File: src/rtl/piso_pkg.sv
// rtl/piso_pkg.sv - shared state encoding and width limits for piso_serializer
// State PARITY is only reachable when PISO_SER_PARITY_EN is defined.
package piso_pkg;

  localparam int MIN_WIDTH = 2;

  typedef logic [1:0] state_t;

  localparam state_t IDLE   = 2'd0;
  localparam state_t SHIFT  = 2'd1;
  localparam state_t PARITY = 2'd2;

endpackage

File: src/rtl/piso_bit_counter.sv
// rtl/piso_bit_counter.sv - per-frame bit counter for piso_serializer
// last flags the cycle in which the WIDTH-th data bit is on the output.
module piso_bit_counter
  import piso_pkg::*;
#(
  parameter int WIDTH = 8
) (
  input  logic clk,
  input  logic rst,
  input  logic clear,
  input  logic enable,
  output logic last
);

  localparam int CW = $clog2(WIDTH + 1);

  logic [CW-1:0] count;

  // Saturates at WIDTH so the count can never wrap inside a frame.
  always_ff @(posedge clk) begin
    if (rst || clear) begin
      count <= '0;
    end else if (enable && (count != CW'(WIDTH))) begin
      count <= count + CW'(1);
    end
  end

  assign last = (count == CW'(WIDTH - 1));

endmodule

File: src/rtl/piso_serializer.sv
// rtl/piso_serializer.sv - parallel-in serial-out shifter with ready/valid load
// Define PISO_SER_PARITY_EN to append one even-parity bit to every frame.
module piso_serializer
  import piso_pkg::*;
#(
  parameter int WIDTH     = 8,
  parameter bit MSB_FIRST = 1'b1
) (
  input  logic             clk,
  input  logic             rst,
  input  logic             load_valid,
  output logic             load_ready,
  input  logic [WIDTH-1:0] parallel_in,
  input  logic             shift_in,
  output logic             serial_out,
  output logic             serial_valid,
  output logic             busy,
  output logic             done
);

  state_t           state;
  logic [WIDTH-1:0] shreg;
  logic [WIDTH-1:0] shifted;
  logic             last;
  logic             accept;
  logic             in_shift;
  logic             cnt_clear;

  assign in_shift = (state == SHIFT);

`ifdef PISO_SER_PARITY_EN
  logic parity;
  assign done = (state == PARITY);
`else
  assign done = in_shift && last;
`endif

  // Ready on the final bit as well as in IDLE, so frames can run back to back.
  assign load_ready   = (state == IDLE) || done;
  assign accept       = load_valid && load_ready;
  assign busy         = (state != IDLE);
  assign serial_valid = busy;
  assign cnt_clear    = accept || !in_shift;

  assign shifted = MSB_FIRST ? {shreg[WIDTH-2:0], shift_in}
                             : {shift_in, shreg[WIDTH-1:1]};

  always_comb begin
    serial_out = 1'b0;
    if (in_shift) begin
      serial_out = MSB_FIRST ? shreg[WIDTH-1] : shreg[0];
    end
`ifdef PISO_SER_PARITY_EN
    else if (state == PARITY) begin
      serial_out = parity;
    end
`endif
  end

  piso_bit_counter #(.WIDTH(WIDTH)) u_bit_counter (
    .clk    (clk),
    .rst    (rst),
    .clear  (cnt_clear),
    .enable (in_shift),
    .last   (last)
  );

  always_ff @(posedge clk) begin
    if (rst) begin
      state <= IDLE;
      shreg <= '0;
`ifdef PISO_SER_PARITY_EN
      parity <= 1'b0;
`endif
    end else if (accept) begin
      state <= SHIFT;
      shreg <= parallel_in;
`ifdef PISO_SER_PARITY_EN
      parity <= ^parallel_in;
`endif
    end else begin
      case (state)
        SHIFT: begin
          shreg <= shifted;
          if (last) begin
`ifdef PISO_SER_PARITY_EN
            state <= PARITY;
`else
            state <= IDLE;
`endif
          end
        end
        default: state <= IDLE;
      endcase
    end
  end

endmodule

File: config.mk
export PLATFORM = ihp-sg13g2
export DESIGN_NAME = piso_serializer
export DESIGN_NICKNAME = d
export VERILOG_FILES = /design/src/rtl/piso_pkg.sv /design/src/rtl/piso_bit_counter.sv /design/src/rtl/piso_serializer.sv
export SDC_FILE = /design/constraint.sdc
export NUM_CORES = 1
export LEC_CHECK = 0
export ABC_AREA = 1
export BUFFER_PORTS_ARGS = -buffer_cell sg13g2_buf_2
export CAP_MARGIN = 5
export CORE_AREA = 22 22 98 101
export DETAILED_ROUTE_END_ITERATION = 6
export DIE_AREA = 0 0 120 123
export GPL_TIMING_DRIVEN = 0
export MAX_ROUTING_LAYER = Metal4
export PLACE_DENSITY = 0.44
export RECOVER_POWER = 25
export SKIP_LAST_GASP = 1
export SLEW_MARGIN = 20
export SYNTH_ARGS = -nofsm -noshare
export SYNTH_HDL_FRONTEND = slang
export SYNTH_SLANG_ARGS = --single-unit
File: constraint.sdc
create_clock -name clk -period 2 [get_ports clk]
set_input_delay 0.1 -clock clk [delete_from_list [all_inputs] [get_ports clk]]
set_output_delay 0.1 -clock clk [all_outputs]
set_load 0.02 [all_outputs]
# Word level (Yosys, flattened, before mapping)
# Index checks and enable logic that the tools add are counted.
# op_classes
eq_ne,3
n_reduce_logical,9
muxes,6
addsub,1
# op_table
cell,n
8-bit 2-to-1 mux,2
4-bit by 1-bit adder with 4-bit output (second input constant),1
4-bit by 3-bit equality test with 1-bit output (second input constant),1
1-bit 2-to-1 mux,4
4-bit inequality test (second input constant),1
1-bit logical AND,3
1-bit logical OR,3
3-bit inequality test (second input constant),1
2-bit logical NOT,1
2-bit nonzero test,1
1-bit logical NOT,1
# totals
reg_bits,13
out_inout_bits,5

# Longest topological paths before layout
# Gate-level depths: netlist (run 1).
# logic_depth
word_depth,6
depth_mapped,9
mapped_depth_nobuf,8

# By module
# A second synthesis (run 1) with hierarchy kept.
# hier_totals
cells_unflattened,106
area_unflattened_um2,1482.4
# by_module_without_submodules
mod,cells_each,seq_area_each_um2,n_inst,area_per_inst_um2
piso_serializer,81,440.9,1,1092.3
piso_bit_counter,25,196.0,1,390.1

# Worst setup path after synthesis (run 1)
# Ideal clock, no wire load.
# synth_path
path_kind,reg-to-reg
startpoint,reg state[0]
endpoint,reg u_bit_counter.count[3]
arrival_time_ns,0.708
path_stages_with_launch,5
setup_slack_ns,1.172
t_required_ns,1.880
synth_period_minus_slack_ns,0.828
n_path_buf,0
path_cell_list,dfrbpq_1 -> nand2_1 -> nor3_1 -> xnor2_1 -> nor2_1
# synth_between
elab_chain_len,5
elab_cells_between_ends,8
cone_classes,reduce/logical (8)
# synth_lines
element,line_no,source
"start, declared",piso_serializer.sv:21,state_t state;
"start signal, assigned",piso_serializer.sv:70,state <= IDLE;
"start signal, assigned",piso_serializer.sv:76,state <= SHIFT;
"start signal, assigned",piso_serializer.sv:89,state <= IDLE;
2-bit logical NOT / 1-bit logical AND (equally long branches),"piso_serializer.sv:39, piso_serializer.sv:35",
1-bit logical OR,piso_serializer.sv:39,assign load_ready = (state == IDLE) || done;
1-bit logical AND,piso_serializer.sv:40,assign accept = load_valid && load_ready;
1-bit logical OR,piso_serializer.sv:43,assign cnt_clear = accept || !in_shift;
1-bit logical OR,piso_bit_counter.sv:21,if (rst || clear) begin
"end signal, assigned",piso_bit_counter.sv:24,count <= count + CW'(1);
"end, declared",piso_bit_counter.sv:17,logic [CW-1:0] count;
# Parallel ways exist; a longest one is shown, timed or not.
# A chain may end at the register's enable or synchronous reset.

# Final worst setup path (run 1)
# layout_path
startpoint,reg state[0]
endpoint,out load_ready
# layout_between
elab_chain_len,2
elab_cells_between_ends,3
cone_classes,reduce/logical (3)
# layout_lines
element,line_no,source
2-bit logical NOT / 1-bit logical AND (equally long branches),"piso_serializer.sv:39, piso_serializer.sv:35",
1-bit logical OR *,piso_serializer.sv:39,
"end, declared",piso_serializer.sv:12,"output logic load_ready,"
# Mark *: on every way between the ends. The rest lies on a longest branch, timed or not.

==> flow_summary.toml, run 1 <==
[status]
outcome = "finished clean"

[synth]
synth-seq-area-share = 0.461
yosys_warnings = 1
yosysMostFrequentCell = "nand2_1"
synth_seq_cells = 13
synthFlopType = "dfrbpq_1"
synth_area_sq_um = 1380
syn_avg_cell_area_sq_um = 13.4
synth_top_cell_by_area = "dfrbpq_1"
synth_cells = 103
synth_cell_types = 15
netlist.area_leader.share = 0.461
synth_area_leaders = "dfrbpq_1 46%, nor2b_1 11%, nand2_1 10%"
synthTopCellsByCount = "19 x nand2_1, 17 x nor2b_1, 13 x dfrbpq_1, 13 x inv_1"

[detailed_routing]
drt-initial-drc-count = 19
routedWlPerCell_um = 18.9
routed_wl_um = 2620
first_pass_iters = 4
ant_nets = 0
drc_errors = 0
vias_per_cell = 4.94
vias = 687

[critical_path]
required_ps = 1900
crit_path_end_kind = "output port"
max_stage_delay_ps = 190
critPathKind = "flop to output port"
path_delay_family = "buffers and inverters"
critPathMostFrequentCell = "buf_1"
crit_chain = "buf_1 -> nand2_2 -> buf_4 -> buf_1 -> buf_2"
cp_num_buf_inv = 4
crit_path_start = "state[0]$_SDFFE_PP0P_"
r2r_slack_ps = 960
slowest_stage = "dfrbpq_1"
cp_max_fo = 8
crit_arrival_ps = 1020
start_kind = "flop"
r2r-start = "u_bit_counter.count[1]$_SDFFE_PP0P_"

[clocking]
post_cts_resized = 0
cts.clk_slew.worst_paths_ps = 50
clockBufferDepth = 2
cts_setup_buffers = 0
numClockSinks = 13
htree_levels = 1
insertion_delay_ps = 170
hold_buffers = 0
cts_made_buffers = 3
clockRootBuffer = "buf_4"
tritoncts = "built"

[floorplan]
die-area_sq_um = 14800
die_h_um = 123
row_count = 20
die_x_um = 120
coreArea_sq_um = 5730
nWellTaps = 0
io_pins = 17
initial_core_util = 0.241

[power]
internal_power_uw = 460
peakVddDrop_mv = 1.16
switching_power_uw = 104
p_leak_nw = 252
powerDensity_nw_per_um2 = 336
power_frac_comb = 0.132
power_uw = 564
clock_power_share = 0.204
seqPwrFrac = 0.664
switching_share = 0.184

[global_route]
grt-ovfl-total = 0
grt_max_degree = 9
grt_pass1_wl_um = 4110
grt_usage = 0.0355
antenna_found_initial = 0
grt_pass1_vias = 747

[sta]
worst_pin_slew_ps = 196
clock.fmax_mhz = 892
timing.final.ws_setup_ps = 878
post-route-period-util = 0.561
final_hold_viol_count = 0
setup_viol = 0
fin_setup_tns_ps = 0
relSlewSlack = 0.922
slew_viol_final = 0
drv_fanout = 0
rsz0062_at_grt = "no"
min_period_ps = 1120
finalClockSkew_ps = 0.549

[finish]
nets = 152
num_antenna_cells = 0
nFillCells = 421
seq_area_sq_um = 637
fin_util = 0.293
multiInputGateArea_sq_um = 608
syn_to_final_growth_pct = 21.7
drive_gt1_frac = 0.158

[place]
dpl.hpwl_um = 1960
dp_slack_ps = 970
portBuffers = 14
gp_congestion = 0.615

[worst_hold_path]
hold_path_class = "input port to flop"
min_from = "rst"

[job]
maxCapViolations = 0
## logic make-up after synthesis
group | Yosys count | share of synthesized area
buffers and inverters | 19 | 0.0933
other | 1 | 0.00526
AO/OA/AOI/OAI | 10 | 0.0657
AND/OR/NAND/NOR | 59 | 0.364
flip-flops | 13 | 0.461
XOR/XNOR | 1 | 0.0105
## per-layer routing
layer,vias to the layer above,track usage,wire length [um]
Metal1,386,-,-
Metal2,295,0.0584,1380
Metal3,6,0.0454,1220
Metal4,0,0,20
Metal5,-,-,0
## state kept, by name, summed over array words and instances, names as in the netlist
name / flops
u_bit_counter.count: 4
shreg: 8
state: 1
## layout by cell type, fill, tap and decap left out
cell type  count
inv_1         14
dfrbpq_1      13
nand2_1       19
nand2_2        3
xnor2_1        1
buf_1         12
nor2_1         4
buf_4          5
inv_2          2
nor3_1         4
a21oi_1       10
tiehi         13
nand3_1       10
nor2_2         2
buf_2         10
nor2b_1       17
## worst min-delay path, cell delays in order
cell	delay, ps
buf_1	70
a21oi_1	40
nor2b_1	60
## cell type report
type	instances	share of cell area
buffer	4	0.0259
tie	13	0.0562
timing repair buffer	20	0.0972
multi-input combinational	70	0.362
inverter	15	0.0508
clock inverter	1	0.00324
sequential	13	0.379
clock buffer	3	0.0259
## power groups by stage
stage / Combinational, mW / Clock (mW) / Sequential [mW]
final: 0.0744 / 0.115 / 0.375
after global routing: 0.0837 / 0.129 / 0.375
after CTS: 0.0759 / 0.121 / 0.374
after detailed placement: 0.0752 / 0 / 0.379
after global placement: 0.0696 / 0 / 0.381
after floorplan: 0.0494 / 0 / 0.381
## path summary, 6_finish.rpt
kind / endpoint / cells past startpoint
min reg2reg: u_bit_counter.count[0]$_SDFFE_PP0P_ / 2
max reg2reg: shreg[7]$_SDFFE_PP0P_ / 10
max: load_ready / 5
min: shreg[6]$_SDFFE_PP0P_ / 3
## stage by stage
stage | instance area, sq um | hold WS, ps | cells
floorplan | 1470 | 275 | 115
global placement | 1590 | 295 | 129
detailed placement | 1640 | 308 | 135
CTS | 1690 | 119 | 139
global route | 1680 | 130 | 139
finish | 1680 | 124 | 139
Power figures use the tool's default switching activity.
==> run 2: changes to the inputs <==
- clock period: 2 -> 1.1 ns (I/O delays scaled with it)
==> flow_summary.toml, run 2 (synthesis results as in run 1) <==
[status]
outcome = "finished clean"

[global_route]
grt_usage = 0.0355
antenna_found_initial = 0
grt_max_degree = 9
grt-ovfl-total = 0
grt_pass1_vias = 747
grt_pass1_wl_um = 4110

[floorplan]
die_h_um = 123
initial_core_util = 0.241
nWellTaps = 0
coreArea_sq_um = 5730
die-area_sq_um = 14800
row_count = 20
die_x_um = 120
io_pins = 17

[detailed_routing]
vias = 693
first_pass_iters = 4
routedWlPerCell_um = 18.8
drc_errors = 0
routed_wl_um = 2620
vias_per_cell = 4.99
ant_nets = 0
drt-initial-drc-count = 21

[clocking]
cts_made_buffers = 3
htree_levels = 1
clockRootBuffer = "buf_4"
insertion_delay_ps = 170
clockBufferDepth = 2
tritoncts = "built"
hold_buffers = 0
cts.clk_slew.worst_paths_ps = 50
numClockSinks = 13

[sta]
fin_setup_tns_ps = 0
relSlewSlack = 0.924
setup_viol = 0
worst_pin_slew_ps = 190
final_hold_viol_count = 0
finalClockSkew_ps = 0.400
clock.fmax_mhz = 1010
slew_viol_final = 0
rsz0062_at_grt = "no"
post-route-period-util = 0.902
min_period_ps = 992
drv_fanout = 0

[power]
p_leak_nw = 253
powerDensity_nw_per_um2 = 610
peakVddDrop_mv = 2.09
power_mw = 1.03

[finish]
final_cell_mix = "19 x nand2_1, 17 x nor2b_1, 14 x inv_1"
largest_register_ffs = 8
reg_top3 = "shreg: 8 flops, u_bit_counter.count: 4 flops, state: 1 flops"
final_cell_count_no_fill = 139
syn_to_final_growth_pct = 22.1
drive_gt1_frac = 0.180
largest-register = "shreg"
fin_area_sq_um = 1690
final_common_cell = "nand2_1"
nets = 152
num_antenna_cells = 0
fin_util = 0.294

[critical_path]
required_ps = 1150
max_stage_delay_ps = 190
crit_path_end_kind = "flop"
critPathMostFrequentCell = "nor2b_1"
cp_max_fo = 8
critPathKind = "flop to flop"
start_kind = "flop"
crit_arrival_ps = 1050
crit_chain = "buf_2 -> nor2_2 -> buf_1 -> inv_2 -> nand2_1 -> nor2b_1 -> nor2b_1"
slowest_stage = "dfrbpq_1"

[place]
place_inst = 135
dpl.hpwl_um = 1960
place_area_sq_um = 1640
portBuffers = 14
gp_congestion = 0.615

[worst_hold_path]
hold_path_class = "input port to flop"

[job]
maxCapViolations = 0
## run 2: cell types whose count changed in the layout (fill, tap and decap cells not counted)
cell | previous run | this run
buf_1 | 12 | 9
buf_2 | 10 | 13
## run 2: area by class of cell
class / count / area [sq um]
buffer: 4 / 43.5
multi-input combinational: 70 / 608
clock buffer: 3 / 43.5
timing repair buffer: 20 / 169
clock inverter: 1 / 5.44
tie: 13 / 94.3
inverter: 15 / 85.3
fill: 419 / 4050
sequential: 13 / 637
## run 2: routing by layer
metal	wire length [um]	part of all wire	GRT usage
Metal5	0	0	-
Metal2	1350	0.51	0.0584
Metal3	1220	0.47	0.0454
Metal4	51	0.020	0
## run 2: repair_timing
action | CTS | global route
setup endpoints to repair | 0 | 9
setup buffers | 0 | 0
gates resized for setup | 0 | 2
## run 2: where the power goes
group | total, mW | internal (mW) | switching, mW
sequential | 0.681 | 0.672 | 0.00875
combinational | 0.137 | 0.0633 | 0.0741
clock | 0.209 | 0.104 | 0.106
## run 2: final timing paths
kind / startpoint / end / slack, ps / cells past startpoint
setup / recovery: state[0]$_SDFFE_PP0P_ / shreg[5]$_SDFFE_PP0P_ / 110 / 7
hold / removal: rst / shreg[6]$_SDFFE_PP0P_ / 80 / 3
setup reg to reg: state[0]$_SDFFE_PP0P_ / shreg[5]$_SDFFE_PP0P_ / 110 / 7
hold reg to reg: u_bit_counter.count[0]$_SDFFE_PP0P_ / u_bit_counter.count[0]$_SDFFE_PP0P_ / 320 / 2
## run 2: critical path, delay by kind of cell, from the launching register on
family	cells	cell delay, ps
buffers and inverters	3	440
flip-flops	1	190
AND/OR/NAND/NOR	4	250
## run 2: metrics by stage
stage | setup WS, ps | hold WS [ps]
after floorplan | 272 | 230
after global placement | 155 | 295
after detailed placement | 69.6 | 267
after CTS | 10.3 | 74.0
after global routing | 2.17 | 84.6
final | 108 | 79.1
==> run 3: changes to the inputs <==
--- a/config.mk
+++ b/config.mk
@@ -10,4 +10,5 @@
 export CAP_MARGIN = 5
 export CORE_AREA = 22 22 98 101
+export CTS_BUF_LIST = sg13g2_buf_16
 export DETAILED_ROUTE_END_ITERATION = 6
 export DIE_AREA = 0 0 120 123
==> constraint.sdc (replaced) <==
create_clock -name clk -period 1.1 [get_ports clk]
set_input_delay 0.165 -clock clk [delete_from_list [all_inputs] [get_ports clk]]
set_output_delay 0.165 -clock clk [all_outputs]
set_load 0.02 [all_outputs]
==> flow_summary.toml, run 3 (synthesis results as in run 1) <==
[floorplan]
coreArea_sq_um = 5730
io_pins = 17
die_x_um = 120
row_count = 20
die-area_sq_um = 14800
die_h_um = 123
initial_core_util = 0.241
nWellTaps = 0

[finish]
drive_gt1_frac = 0.187
syn_to_final_growth_pct = 30.4
largest_register_ffs = 8
nFillCells = 409
reg_top3 = "shreg: 8 flops, u_bit_counter.count: 4 flops, state: 1 flops"
num_antenna_cells = 0
final_cell_mix = "19 x nand2_1, 17 x nor2b_1, 14 x inv_1"
nets = 152
final_common_cell = "nand2_1"
largest-register = "shreg"

[critical_path]
cp_max_fo = 8
r2r-start = "state[0]$_SDFFE_PP0P_"
start_kind = "flop"
crit_path_start = "u_bit_counter.count[1]$_SDFFE_PP0P_"
critPathKind = "flop to output port"
required_ps = 940
crit_arrival_ps = 820
crit_path_end_kind = "output port"

[sta]
post-route-period-util = 0.898
drv_fanout = 0
clock.fmax_mhz = 1010
finalClockSkew_ps = 0.962
slew_viol_final = 0
timing.final.ws_setup_ps = 113
fin_setup_tns_ps = 0
rsz0062_at_grt = "no"
min_period_ps = 987
final_hold_viol_count = 0
worst_pin_slew_ps = 183
relSlewSlack = 0.927
setup_viol = 0

[global_route]
grt_use_metal3 = 0.0435
antenna_found_initial = 0
grt_max_degree = 9
use_metal2 = 0.0621
grt_usage = 0.0359
grt_busiest_layer = "Metal2"
grt-ovfl-total = 0
use_metal4 = 0
grt_pass1_vias = 748
grt_pass1_wl_um = 4130

[power]
peakVddDrop_mv = 1.99
p_leak_nw = 249
powerDensity_nw_per_um2 = 762

[worst_hold_path]
hold_path_class = "input port to flop"
min_from = "rst"

[place]
gp_congestion = 0.615
dp_slack_ps = 6.73
dpl.hpwl_um = 1960
portBuffers = 14

[clocking]
cts_setup_buffers = 0
insertion_delay_ps = 120
cts.clk_slew.worst_paths_ps = 20
clockBufferDepth = 2
hold_buffers = 0
tritoncts = "built"
cts_made_buffers = 3
htree_levels = 1
numClockSinks = 13
clockRootBuffer = "buf_16"

[detailed_routing]
ant_nets = 0
first_pass_iters = 3
vias = 687
drt-initial-drc-count = 20
drc_errors = 0
routed_wl_um = 2650
vias_per_cell = 4.94
routedWlPerCell_um = 19.1

[job]
maxCapViolations = 0

[status]
outcome = "finished clean"
==> run 3: cell types whose count changed in the layout (fill, tap and decap cells not counted) <==
| cell | previous run | this run |
|---|---|---|
| buf_1 | 9 | 8 |
| buf_4 | 5 | 3 |
| buf_2 | 13 | 12 |
| buf_8 | 0 | 1 |
| buf_16 | 0 | 3 |
==> run 3: layer usage <==
metal	wire length, um	share of wire
Metal2	1420	0.53
Metal3	1210	0.46
Metal4	22	0.0083
Metal5	0	0
==> run 3: where the power goes <==
part	total [mW]	internal, mW	switching [mW]
registers	0.685	0.677	0.00880
logic	0.143	0.0683	0.0746
clock network	0.544	0.400	0.144
==> run 3: path summary, 6_finish.rpt <==
| path | to | slack (ps) | cells past startpoint |
|---|---|---|---|
| setup / recovery | load_ready | 110 | 7 |
| setup reg to reg | shreg[5]$_SDFFE_PP0P_ | 120 | 7 |
| hold reg to reg | u_bit_counter.count[0]$_SDFFE_PP0P_ | 310 | 2 |
| hold / removal | shreg[6]$_SDFFE_PP0P_ | 250 | 3 |
==> run 3: timing repair <==
item	in CTS	in global routing
gates resized for setup	2	2
hold endpoints to repair	0	0
pin swaps	0	0
cloned	0	0
endpoints found under the setup margin	1	1
==> run 3: final cells by class <==
type / instances / area, sq um / area share
clock buffers: 3 / 136 / 0.0756
multi-input cells: 70 / 608 / 0.338
flip-flops and latches: 13 / 637 / 0.354
clock inverters: 1 / 5.44 / 0.00302
inverters: 15 / 85.3 / 0.0474
plain buffers: 4 / 43.5 / 0.0242
repair buffers: 20 / 191 / 0.106
tie cells: 13 / 94.3 / 0.0524
==> run 3: worst max-delay path: stages, from the launching register on <==
cell	delay, ps
dfrbpq_1	190
nand2_1	60
inv_1	40
nand2_2	60
nand2_2	50
buf_4	100
buf_4	110
buf_8	80
==> run 3: per-stage QoR <==
step / util / power, mW / hold WS [ps] / instances / cell area (sq um)
after floorplan: - / 0.782 / 280 / 115 / 1470
after global placement: 0.278 / 0.820 / 295 / 129 / 1590
after detailed placement: 0.286 / 0.827 / 308 / 135 / 1640
after CTS: 0.311 / 1.38 / 243 / 139 / 1780
after global routing: 0.314 / 1.42 / 260 / 139 / 1800
final: 0.314 / 1.37 / 247 / 139 / 1800
